File: config.mk
export PLATFORM = ihp-sg13g2
export DESIGN_NAME = ride_event_logger
export DESIGN_NICKNAME = d
export VERILOG_FILES = /design/src/rtl/ride_event_logger.sv
export SDC_FILE = /design/constraint.sdc
export NUM_CORES = 1
export LEC_CHECK = 0
export BUFFER_PORTS_ARGS = -buffer_cell sg13g2_buf_1
export CORE_MARGIN = 20
export CORE_UTILIZATION = 50
export DETAILED_ROUTE_END_ITERATION = 10
export HOLD_SLACK_MARGIN = 0.05
export PLACE_DENSITY = 0.7
export SLEW_MARGIN = 20
export SYNTH_ARGS = -nofsm -noshare
export SYNTH_HDL_FRONTEND = slang
export SYNTH_SLANG_ARGS = --single-unit
File: constraint.sdc
create_clock -name clk -period 2.15 [get_ports clk]
set_input_delay 0.645 -clock clk [delete_from_list [all_inputs] [get_ports clk]]
set_output_delay 0.645 -clock clk [all_outputs]
set_load 0.01 [all_outputs]
File: src/rtl/ride_event_logger.sv
// ride_event_logger: timestamped event log for the ride safety FSM.
// Every change of {state, fault_code} writes one entry
// {ts, old_state, new_state, fault_code, alarm} into a first-word-fall-through FIFO.
// Consumers drain the FIFO through a valid/ready read port. Sticky summary flags are
// also kept: shutdown seen, the first fault code and a saturating overflow count.
//
// Ports:
//   clk, rst_n          clock (rising edge), asynchronous active-low reset
//   state, alarm,       monitored FSM outputs
//   fault_code
//   clear               synchronous flush of the log and the sticky flags
//   rd_ready            consumer accepts the head entry
//   rd_valid, rd_data   head entry of the log (valid while the log is non-empty)
//   count               number of entries held
//   overflow_cnt        number of events dropped while full (saturating)
//   shutdown_seen       sticky: state 3 observed
//   first_fault_valid/  sticky: fault code of the first event into FAULT/SHUTDOWN
//   first_fault_code
module ride_event_logger #(
    parameter int unsigned DEPTH = 8,
    parameter int unsigned TS_W  = 16,
    parameter int unsigned OVF_W = 8
) (
    input  logic                       clk,
    input  logic                       rst_n,
    input  logic [1:0]                 state,
    input  logic                       alarm,
    input  logic [2:0]                 fault_code,
    input  logic                       clear,
    input  logic                       rd_ready,
    output logic                       rd_valid,
    output logic [TS_W+7:0]            rd_data,
    output logic [$clog2(DEPTH+1)-1:0] count,
    output logic [OVF_W-1:0]           overflow_cnt,
    output logic                       shutdown_seen,
    output logic                       first_fault_valid,
    output logic [2:0]                 first_fault_code
);

    localparam int unsigned PtrW = $clog2(DEPTH);
    localparam int unsigned CntW = $clog2(DEPTH + 1);
    localparam int unsigned EntW = TS_W + 8;

    logic [TS_W-1:0]  ts_q, ts_d;
    logic [1:0]       prev_state_q, prev_state_d;
    logic [2:0]       prev_fault_q, prev_fault_d;
    logic [EntW-1:0]  mem_q [DEPTH];
    logic [EntW-1:0]  mem_d [DEPTH];
    logic [PtrW-1:0]  wr_ptr_q, wr_ptr_d;
    logic [PtrW-1:0]  rd_ptr_q, rd_ptr_d;
    logic [CntW-1:0]  count_q, count_d;
    logic [OVF_W-1:0] ovf_q, ovf_d;
    logic             shut_q, shut_d;
    logic             ffv_q, ffv_d;
    logic [2:0]       ffc_q, ffc_d;

    logic            evt;
    logic            full;
    logic            pop;
    logic            push;
    logic [EntW-1:0] entry;

    assign evt   = {state, fault_code} != {prev_state_q, prev_fault_q};
    assign full  = (count_q == CntW'(DEPTH));
    assign pop   = (count_q != '0) && rd_ready;
    // A full log still accepts a write when the head leaves on the same edge.
    assign push  = evt && (!full || pop);
    assign entry = {ts_q, prev_state_q, state, fault_code, alarm};

    always_comb begin
        ts_d         = ts_q + TS_W'(1);
        // prev_* tracks the inputs every edge, including during clear.
        prev_state_d = state;
        prev_fault_d = fault_code;
        mem_d        = mem_q;
        wr_ptr_d     = wr_ptr_q;
        rd_ptr_d     = rd_ptr_q;
        count_d      = count_q;
        ovf_d        = ovf_q;
        shut_d       = shut_q;
        ffv_d        = ffv_q;
        ffc_d        = ffc_q;

        if (clear) begin
            wr_ptr_d = '0;
            rd_ptr_d = '0;
            count_d  = '0;
            ovf_d    = '0;
            shut_d   = 1'b0;
            ffv_d    = 1'b0;
            ffc_d    = '0;
        end else begin
            if (push) begin
                mem_d[wr_ptr_q] = entry;
                wr_ptr_d        = wr_ptr_q + PtrW'(1);
            end
            if (pop) begin
                rd_ptr_d = rd_ptr_q + PtrW'(1);
            end
            if (push && !pop) begin
                count_d = count_q + CntW'(1);
            end else if (pop && !push) begin
                count_d = count_q - CntW'(1);
            end
            if (evt && full && !pop && (ovf_q != '1)) begin
                ovf_d = ovf_q + OVF_W'(1);
            end
            if (state == 2'd3) begin
                shut_d = 1'b1;
            end
            if (evt && state[1] && !ffv_q) begin
                ffv_d = 1'b1;
                ffc_d = fault_code;
            end
        end
    end

    always_ff @(posedge clk or negedge rst_n) begin
        if (!rst_n) begin
            ts_q         <= '0;
            prev_state_q <= '0;
            prev_fault_q <= '0;
            for (int i = 0; i < DEPTH; i++) begin
                mem_q[i] <= '0;
            end
            wr_ptr_q     <= '0;
            rd_ptr_q     <= '0;
            count_q      <= '0;
            ovf_q        <= '0;
            shut_q       <= 1'b0;
            ffv_q        <= 1'b0;
            ffc_q        <= '0;
        end else begin
            ts_q         <= ts_d;
            prev_state_q <= prev_state_d;
            prev_fault_q <= prev_fault_d;
            mem_q        <= mem_d;
            wr_ptr_q     <= wr_ptr_d;
            rd_ptr_q     <= rd_ptr_d;
            count_q      <= count_d;
            ovf_q        <= ovf_d;
            shut_q       <= shut_d;
            ffv_q        <= ffv_d;
            ffc_q        <= ffc_d;
        end
    end

    assign rd_valid          = (count_q != '0);
    assign rd_data           = mem_q[rd_ptr_q];
    assign count             = count_q;
    assign overflow_cnt      = ovf_q;
    assign shutdown_seen     = shut_q;
    assign first_fault_valid = ffv_q;
    assign first_fault_code  = ffc_q;

endmodule

==> results of run 1 <==
final cells by class:
| class | instances | area, um2 |
|---|---|---|
| clock buffer | 41 | 1660 |
| clock inverter | 1 | 10.9 |
| fill | 1858 | 16900 |
| inverter | 12 | 65.3 |
| multi-input combinational | 424 | 7440 |
| sequential | 236 | 11600 |
| timing repair buffer | 188 | 1600 |
repair_timing:
item / CTS / global route
hold endpoints to repair: 0 / 0
gates resized for setup: 3 / 3
endpoints found under the setup margin: 8 / 14
setup buffers: 0 / 0
logic make-up (layout without fill, tap and decap cells):
group | after synthesis | count (layout) | share of synthesized area [%]
AND/OR/NAND/NOR | 98 | 98 | 4.49
AO/OA/AOI/OAI | 29 | 29 | 1.45
buffers and inverters | 91 | 242 | 4.92
flip-flops | 236 | 236 | 57.9
XOR/XNOR | 26 | 26 | 1.89
multiplexers | 271 | 271 | 29.4
cells in the mapped netlist, types with 10 or more instances:
cell / number / share of area (%)
dfrbpq_1: 236 / 58
xnor2_1: 15 / 1.1
xor2_1: 11 / 0.80
a21oi_1: 15 / 0.68
nand4_1: 13 / 0.71
mux4_1: 48 / 9.2
inv_1: 12 / 0.33
buf_2: 11 / 0.50
nor2b_1: 12 / 0.54
nor2_1: 19 / 0.69
nand2_1: 10 / 0.36
buf_8: 15 / 1.8
mux2_1: 223 / 20
nand3_1: 17 / 0.77
buf_1: 42 / 1.5
buf_4: 11 / 0.80
placed cells by master, fill, tap and decap left out:
| cell | synthesis | routed |
|---|---|---|
| dfrbpq_1 | 236 | 235 |
| mux2_1 | 223 | 223 |
| buf_1 | 42 | 139 |
| mux4_1 | 48 | 48 |
| buf_16 | 0 | 32 |
| buf_2 | 11 | 32 |
| nor2_1 | 19 | 19 |
| nand3_1 | 17 | 17 |
| xnor2_1 | 15 | 15 |
| a21oi_1 | 15 | 15 |
| buf_8 | 15 | 15 |
| nand4_1 | 13 | 13 |
| inv_1 | 12 | 12 |
| nor2b_1 | 12 | 12 |
| xor2_1 | 11 | 11 |
| buf_4 | 11 | 11 |
| nand2_1 | 10 | 10 |
| and2_1 | 7 | 7 |
| o21ai_1 | 7 | 7 |
| nor3_1 | 6 | 6 |
| nand2b_1 | 4 | 4 |
| a21o_1 | 4 | 4 |
| and4_1 | 3 | 3 |
| and3_1 | 3 | 3 |
| or2_1 | 2 | 2 |
| a221oi_1 | 2 | 2 |
| nor4_1 | 1 | 1 |
| nor3_2 | 1 | 1 |
| a22oi_1 | 1 | 1 |
| inv_4 | 0 | 1 |
| dfrbpq_2 | 0 | 1 |
worst register-to-register path, stage by stage (launching register included):
cell	delay, ps
dfrbpq_1	200
xor2_1	140
nor3_1	80
a22oi_1	270
buf_8	160
nand4_1	220
buf_2	240
mux2_1	180
final timing paths:
check                                              to  slack, ps
min in group asynchronous       mem_q[28]$_DFFE_PN0P_        880
max in group asynchronous       mem_q[13]$_DFFE_PN0P_        840
worst min register to register     ts_q[15]$_DFF_PN0_        290
worst max register to register  mem_q[37]$_DFFE_PN0P_        550
worst min-delay path               ts_q[15]$_DFF_PN0_        290
worst max-delay path                      rd_data[12]        100
report_power, final:
group	switching [mW]	internal [mW]
Combinational	0.472	0.762
Sequential	0.245	6.83
Clock	1.26	2.47
Total	1.98	10.1
state kept, by name (all words and copies together) (netlist names):
| name | cells |
|---|---|
| overflow_cnt | 8 |
| shutdown_seen | 1 |
| wr_ptr_q | 3 |
| count | 4 |
| prev_state_q | 2 |
| rd_ptr_q | 3 |
| ts_q | 16 |
| mem_q | 192 |
| prev_fault_q | 3 |
| first_fault_valid | 1 |
| first_fault_code | 3 |
routing by layer:
metal   up-vias  routed length [um]  global-route usage [%]
Metal5        -                   0                       0
Metal4        0                 326                       0
Metal3       74               14600                    12.3
Metal2     3107               17500                    18.0
Metal1     3248                   -                       -
stage by stage:
step           TNS (ps)  hold slack [ps]
5_1_grt               0              289
6_report              0              287
4_1_cts               0              285
2_1_floorplan         0              284
3_5_place_dp      -1.85              275
3_3_place_gp          0              277
==> reports/qor.yml, run 1 <==
finalCritPeriodShare_pct: 95.4
reg2reg_depth: 7
stdcell_count: 902
ir_drop_uv: 26100
required_ps: 1500
drv_fanout: 0
drive_gt1_share_pct: 10.3
clock-sinks: 236
crit_slowest_cell: "mux4_1"
clkTransAtPathRegs_ps: 30
synth_nets: 761
crit_fanout: 8
track_usage_pct: 7.43
min_path_cells: 1
drtIter0Drc: 298
critPathArrivalTime_ps: 1410
area_growth_pct: 11.8
seq_area_frac_synth_pct: 57.9
firstDrtPassIters: 4
grt_setup_unrepaired: "no"
cts_tree: "built"
place_area_mm2: 0.0206
syn_avg_cell_area_um2: 26.6
synthFlopType: "dfrbpq_1"
crit_cells: 5
max_freq_mhz: 487
slew_viol_final: 0
ys_ff_latch: 236
pre_cts_ws_ps: -1.85
first_global_vias: 7118
maxCapViolations: 0
vias_per_cell: 7.13
worstPathCellList: "buf_4 -> buf_2 -> mux4_1 -> mux2_1 -> buf_1"
wl_per_cell_um: 36.0
num-nets-final: 911
tightest_slew_ps: 427
cpPeakStageDelay_ps: 270
crit_type: "register to output port"
taps: 0
cts_htree_levels: 3
cts_buffer_depth: 3
start_util_pct: 50.9
cp-end-kind: "output port"
cts_buffers: 39
die_w_um: 240
antenna_found_initial: 0
dp_hpwl_um: 23900
netlist_instances: 751
gp_congestion: 0.501
finalHoldViolCount: 0
ios: 52
p_total_mw: 12.0
fp.dieArea_mm2: 0.0576
max_slew_margin_pct: 83.0
dpl.cell_count: 860
hold_class: "register to register"
gr-total-overflow: 0
p_leak_nw: 1230
critPathLaunch: "rd_ptr_q[2]$_DFFE_PN0P_"
r2r_start: "prev_state_q[0]$_DFF_PN0_"
fp-row-count: 52
syn-cell-area_mm2: 0.0200
die_y_um: 240
numPortBuffers: 51
cp-start-kind: "register"
cts_root_buf: "buf_8"
drcViolationCount: 0
worst_slack_ps: 98.1
cts-hold-fix-buffers: 0
min_from: "ts_q[15]$_DFF_PN0_"
fin_crit_ps: 2050
grt_first_pass_wirelength_um: 50600
setup-violations-final: 0
powerDensity_mw_per_mm2: 539
fin_area_mm2: 0.0223
vias: 6429
clock_latency_ps: 290
outcome: "complete, no violations"
post-route-util_pct: 56.9
core-area_mm2: 0.0392
skew_ps: 6.74
yosysUniqueCellTypes: 28
crit_buf_inv: 3
antenna_left: 0
grt_max_degree: 9
routed_wl_um: 32400
antennaDiodeCount: 0
cp_top_family: "buffers and inverters"
yosys_warnings: 1
Power figures use the tool's default switching activity.
==> run 2: changes to the inputs <==
--- a/config.mk
+++ b/config.mk
@@ -5,6 +5,7 @@
 export SDC_FILE = /design/constraint.sdc
 export NUM_CORES = 1
 export LEC_CHECK = 0
+export ABC_AREA = 1
 export BUFFER_PORTS_ARGS = -buffer_cell sg13g2_buf_1
 export CORE_MARGIN = 20
 export CORE_UTILIZATION = 50
==> run 2 against run 1 <==
Effect of this change:
- via count increased by 39%
- hold slack got worse by 4.3 ps
- sequential share of layout area decreased by 1.9 points
- worst setup slack improved by 23 ps
- synthesized cell count increased by 64%
- largest cell class unchanged
- count of clock-buffer cells in the layout unchanged
- clock skew increased by 4.1 ps
==> reports/qor.yml, run 2 <==
gr-total-overflow: 0
fin_crit_ps: 2030
ir_drop_uv: 11300
stdcell_count: 1443
drive_gt1_share_pct: 10.2
clock_latency_ps: 290
routed_wl_um: 38100
fp-row-count: 52
dp_hpwl_um: 27800
synth_top_cells_by_count: "o21ai_1 (263), dfrbpq_1 (236), nand2_1 (223), inv_1 (86), nand2b_1 (79)"
grt_first_pass_wirelength_um: 60200
synth_most_common_cell: "o21ai_1"
p_leak_nw: 1150
fp.dieArea_mm2: 0.0576
vias: 8962
finalHoldViolCount: 0
critPathArrivalTime_ps: 1380
required_ps: 1500
final_cell_mix: "o21ai_1 (263), dfrbpq_1 (235), nand2_1 (223), buf_1 (173), inv_1 (82)"
track_usage_pct: 8.70
max_freq_mhz: 493
whs_ps: 282
gp_congestion: 0.493
drv_fanout: 0
hold_class: "register to register"
first_global_vias: 9182
drcViolationCount: 0
synth.top_cell.area_share_pct: 57.9
antenna_left: 0
skew_ps: 10.8
yosys_warnings: 1
dpl.cell_count: 1400
cts-hold-fix-buffers: 0
maxCapViolations: 0
cp-start-kind: "register"
antenna_found_initial: 0
largest_register: "mem_q"
syn-cell-area_mm2: 0.0200
powerDensity_mw_per_mm2: 565
numPortBuffers: 51
cts_htree_levels: 3
slew_viol_final: 0
tightest_slew_ps: 367
cts_buffers: 39
taps: 0
tns_ps: 0
cts_root_buf: "buf_8"
r2r_slack_ps: 350
start_util_pct: 50.9
synth_top_area_cell: "dfrbpq_1"
netlist_instances: 1229
ios: 52
antennaDiodeCount: 0
yosysUniqueCellTypes: 26
firstDrtPassIters: 4
grt_max_degree: 9
fin_area_mm2: 0.0232
die_w_um: 240
wl_per_cell_um: 26.4
syn_avg_cell_area_um2: 16.3
outcome: "complete, no violations"
max_slew_margin_pct: 85.4
synthFlopType: "dfrbpq_1"
seq_area_frac_synth_pct: 57.9
synth.area.top_cells: "dfrbpq_1 (58%), o21ai_1 (12%), nand2_1 (8.1%), nand2b_1 (3.6%), a21oi_1 (3.5%)"
cts_tree: "built"
vias_per_cell: 6.21
setup-violations-final: 0
num-nets-final: 1452
area_growth_pct: 16.1
largest_reg_flops: 192
final_common_cell: "o21ai_1"
place_area_mm2: 0.0214
core-area_mm2: 0.0392
clock-sinks: 236
cts_buffer_depth: 3
cp-end-kind: "output port"
final.fill_count: 2052
clkTransAtPathRegs_ps: 20
crit_type: "register to output port"
synth_nets: 1239
crit_fanout: 7
ys_ff_latch: 236
finalCritPeriodShare_pct: 94.4
die_y_um: 240
drtIter0Drc: 424
run 2: changes by cell type after synthesis, sizes merged, moves of 28 or more:
cell    before  now
mux4        48    0
inv         12   90
mux2       223    1
a21oi       15   78
o21ai        7  263
nand2b       4   79
nand2       10  233
nand3       17   45
run 2: area by class of cell:
class | instances | area, um2 | area share, %
flip-flops and latches | 236 | 11600 | 49.8
multi-input cells | 828 | 7270 | 31.3
repair buffers | 247 | 2180 | 9.39
clock buffers | 41 | 1660 | 7.17
inverters | 90 | 512 | 2.21
clock inverters | 1 | 10.9 | 0.0469
run 2: final timing paths:
path                                               from                    end  cells after the start
worst min register to register       ts_q[13]$_DFF_PN0_     ts_q[13]$_DFF_PN0_                      1
worst max-delay path            rd_ptr_q[1]$_DFFE_PN0P_             rd_data[2]                      7
min in group asynchronous                         rst_n  mem_q[34]$_DFFE_PN0P_                      2
worst min-delay path                 ts_q[13]$_DFF_PN0_     ts_q[13]$_DFF_PN0_                      1
worst max register to register        ts_q[1]$_DFF_PN0_     ts_q[15]$_DFF_PN0_                     15
max in group asynchronous                         rst_n  mem_q[85]$_DFFE_PN0P_                      3
run 2: cell families (layout without fill, tap and decap cells):
family          after synthesis  after routing  share of synthesized area, %
mux                           1              1                        0.0908
flops                       236            236                          57.9
compound gates              344            344                          15.6
buf+inv                     165            379                          5.77
xor+xnor                     19             19                          1.38
simple gates                464            464                          19.3
run 2: timing repair:
action / CTS / global route
resized for setup: 9 / 24
endpoints found under the setup margin: 17 / 23
setup buffers: 0 / 1
run 2: layer usage:
| layer | routed length [um] | up-vias | GRT usage (%) |
|---|---|---|---|
| Metal1 | - | 4654 | - |
| Metal2 | 20000 | 4162 | 21.6 |
| Metal3 | 17000 | 140 | 14.0 |
| Metal4 | 1010 | 6 | 0 |
| Metal5 | 117 | - | 0 |
run 2: stage by stage:
step / worst slack, ps / power (mW) / utilization [%]
4_1_cts: 0.143 / 13.1 / 58.9
3_5_place_dp: 116 / 9.37 / 54.6
5_1_grt: -3.54 / 13.6 / 59.1
2_1_floorplan: 434 / 8.65 / -
6_report: 121 / 13.1 / 59.1
3_3_place_gp: 136 / 9.30 / 54.6
run 2: worst max-delay path, stage by stage, from the launching register on:
cell	delay, ps
dfrbpq_1	310
nor2_1	130
inv_2	80
buf_1	140
a21oi_1	60
o21ai_1	50
nand3b_1	190
buf_2	140
run 2: power by group:
| group | switching, mW | internal (mW) |
|---|---|---|
| Sequential | 0.305 | 7.15 |
| Combinational | 1.09 | 0.810 |
| Clock | 1.28 | 2.47 |
==> run 3: changes to the inputs <==
--- a/config.mk
+++ b/config.mk
@@ -10,6 +10,7 @@
 export CORE_MARGIN = 20
 export CORE_UTILIZATION = 50
 export DETAILED_ROUTE_END_ITERATION = 10
+export GPL_ROUTABILITY_DRIVEN = 0
 export HOLD_SLACK_MARGIN = 0.05
 export PLACE_DENSITY = 0.7
 export SLEW_MARGIN = 20
==> constraint.sdc (replaced) <==
create_clock -name clk -period 2.15 [get_ports clk]
set_input_delay 0.43 -clock clk [delete_from_list [all_inputs] [get_ports clk]]
set_output_delay 0.43 -clock clk [all_outputs]
set_load 0.01 [all_outputs]
==> run 3 against run 2 <==
Effect of this change:
- global-route usage is essentially flat
- register-to-register slack gained 80 ps
- clock skew shrank 2.7 ps
- worst setup slack gained 38 ps
- sequential cell count is the same
- critical path type unchanged
==> reports/qor.yml, run 3 (synthesis gave the netlist of run 2 again) <==
finalHoldViolCount: 0
metal4_usage_pct: 0
cp-start-kind: "register"
clkTransAtPathRegs_ps: 30
grt.busiest_layer: "Metal2"
final_cell_mix: "o21ai_1 (263), dfrbpq_1 (236), nand2_1 (223), buf_1 (202), inv_1 (84)"
max_slew_margin_pct: 87.1
track_usage_pct: 8.74
outcome: "complete, no violations"
first_global_vias: 9112
use_metal2_pct: 21.8
fin_crit_ps: 1990
place_area_mm2: 0.0212
gr-usage-metal3_pct: 14.0
vias_per_cell: 6.29
clock_latency_ps: 290
ir_drop_uv: 8570
final_common_cell: "o21ai_1"
slew_viol_final: 0
cts-hold-fix-buffers: 0
die_w_um: 240
grt_first_pass_wirelength_um: 60600
cts_buffers: 39
tns_ps: 0
crit_type: "register to output port"
cts_htree_levels: 3
antennaDiodeCount: 0
largest_reg_flops: 192
setup-violations-final: 0
hold_class: "input pin to register"
finalCritPeriodShare_pct: 92.6
final.fill_count: 2043
numPortBuffers: 51
gr-total-overflow: 0
cts_buffer_depth: 3
crit_fanout: 8
cts_tree: "built"
start_util_pct: 50.9
antenna_left: 0
fp-row-count: 52
fin_area_mm2: 0.0229
core-area_mm2: 0.0392
drive_gt1_share_pct: 7.52
powerDensity_mw_per_mm2: 569
firstDrtPassIters: 5
clock-sinks: 236
required_ps: 1720
antenna_found_initial: 0
vias: 9028
tightest_slew_ps: 324
wl_per_cell_um: 26.3
grt_setup_unrepaired: "no"
num-nets-final: 1445
cts_root_buf: "buf_8"
cts_setup_buffers: 0
p_leak_nw: 1160
largest_register: "mem_q"
skew_ps: 8.06
fp.dieArea_mm2: 0.0576
drtIter0Drc: 435
dp_hpwl_um: 27800
ios: 52
maxCapViolations: 0
drv_fanout: 0
taps: 0
grt_max_degree: 9
area_growth_pct: 14.8
drcViolationCount: 0
cp-end-kind: "output port"
die_y_um: 240
routed_wl_um: 37800
max_freq_mhz: 502
critPathArrivalTime_ps: 1560
## run 3: report_power, final
group	internal (mW)	switching, mW	total [mW]
sequential	7.15	0.297	7.45
clock	2.47	1.28	3.75
combinational	0.771	1.09	1.86
total	10.4	2.67	13.1
## run 3: final timing paths
kind,startpoint,endpoint,slack (ps),cells past startpoint
worst min-delay path,fault_code[0],prev_fault_q[0]$_DFF_PN0_,250,1
worst min register to register,ts_q[13]$_DFF_PN0_,ts_q[13]$_DFF_PN0_,280,1
worst max register to register,ts_q[0]$_DFF_PN0_,ts_q[15]$_DFF_PN0_,430,15
max in group asynchronous,rst_n,mem_q[114]$_DFFE_PN0P_,990,4
worst max-delay path,rd_ptr_q[0]$_DFFE_PN0P_,rd_data[7],160,8
min in group asynchronous,rst_n,mem_q[65]$_DFFE_PN0P_,690,2
## run 3: worst max-delay path, stage by stage, from the launching register on
cell	delay, ps
dfrbpq_1	210
buf_1	250
buf_1	280
nand2b_1	100
nand3_1	70
a21oi_1	100
nor2b_1	80
o21ai_1	70
buf_1	110
## run 3: cell type report
type | instances | area, um2 | share of cell area [%]
multi-input combinational | 828 | 7270 | 31.7
timing repair buffer | 240 | 1920 | 8.39
sequential | 236 | 11600 | 50.4
clock buffer | 41 | 1660 | 7.25
clock inverter | 1 | 10.9 | 0.0475
inverter | 90 | 504 | 2.20
## run 3: stage by stage
stage          hold slack [ps]  instances  power (mW)  worst slack (ps)  util, %
3_5_place_dp               274       1394        9.35               135     54.1
6_report                   254       1436        13.1               159     58.4
3_3_place_gp               272       1394        9.28               246     54.1
5_1_grt                    227       1436        13.6              4.31     58.4
4_1_cts                    224       1436        13.1              50.9     58.4
2_1_floorplan              260       1229        8.65               649        -
## run 3: metal layers
| layer | vias up | wire length, um |
|---|---|---|
| Metal5 | - | 0 |
| Metal4 | 0 | 1100 |
| Metal3 | 184 | 16900 |
| Metal2 | 4207 | 19800 |
| Metal1 | 4637 | - |
## run 3: timing repair
action / CTS / global route
endpoints found under the setup margin: 1 / 14
gates resized for setup: 1 / 7
cloned: 0 / 0
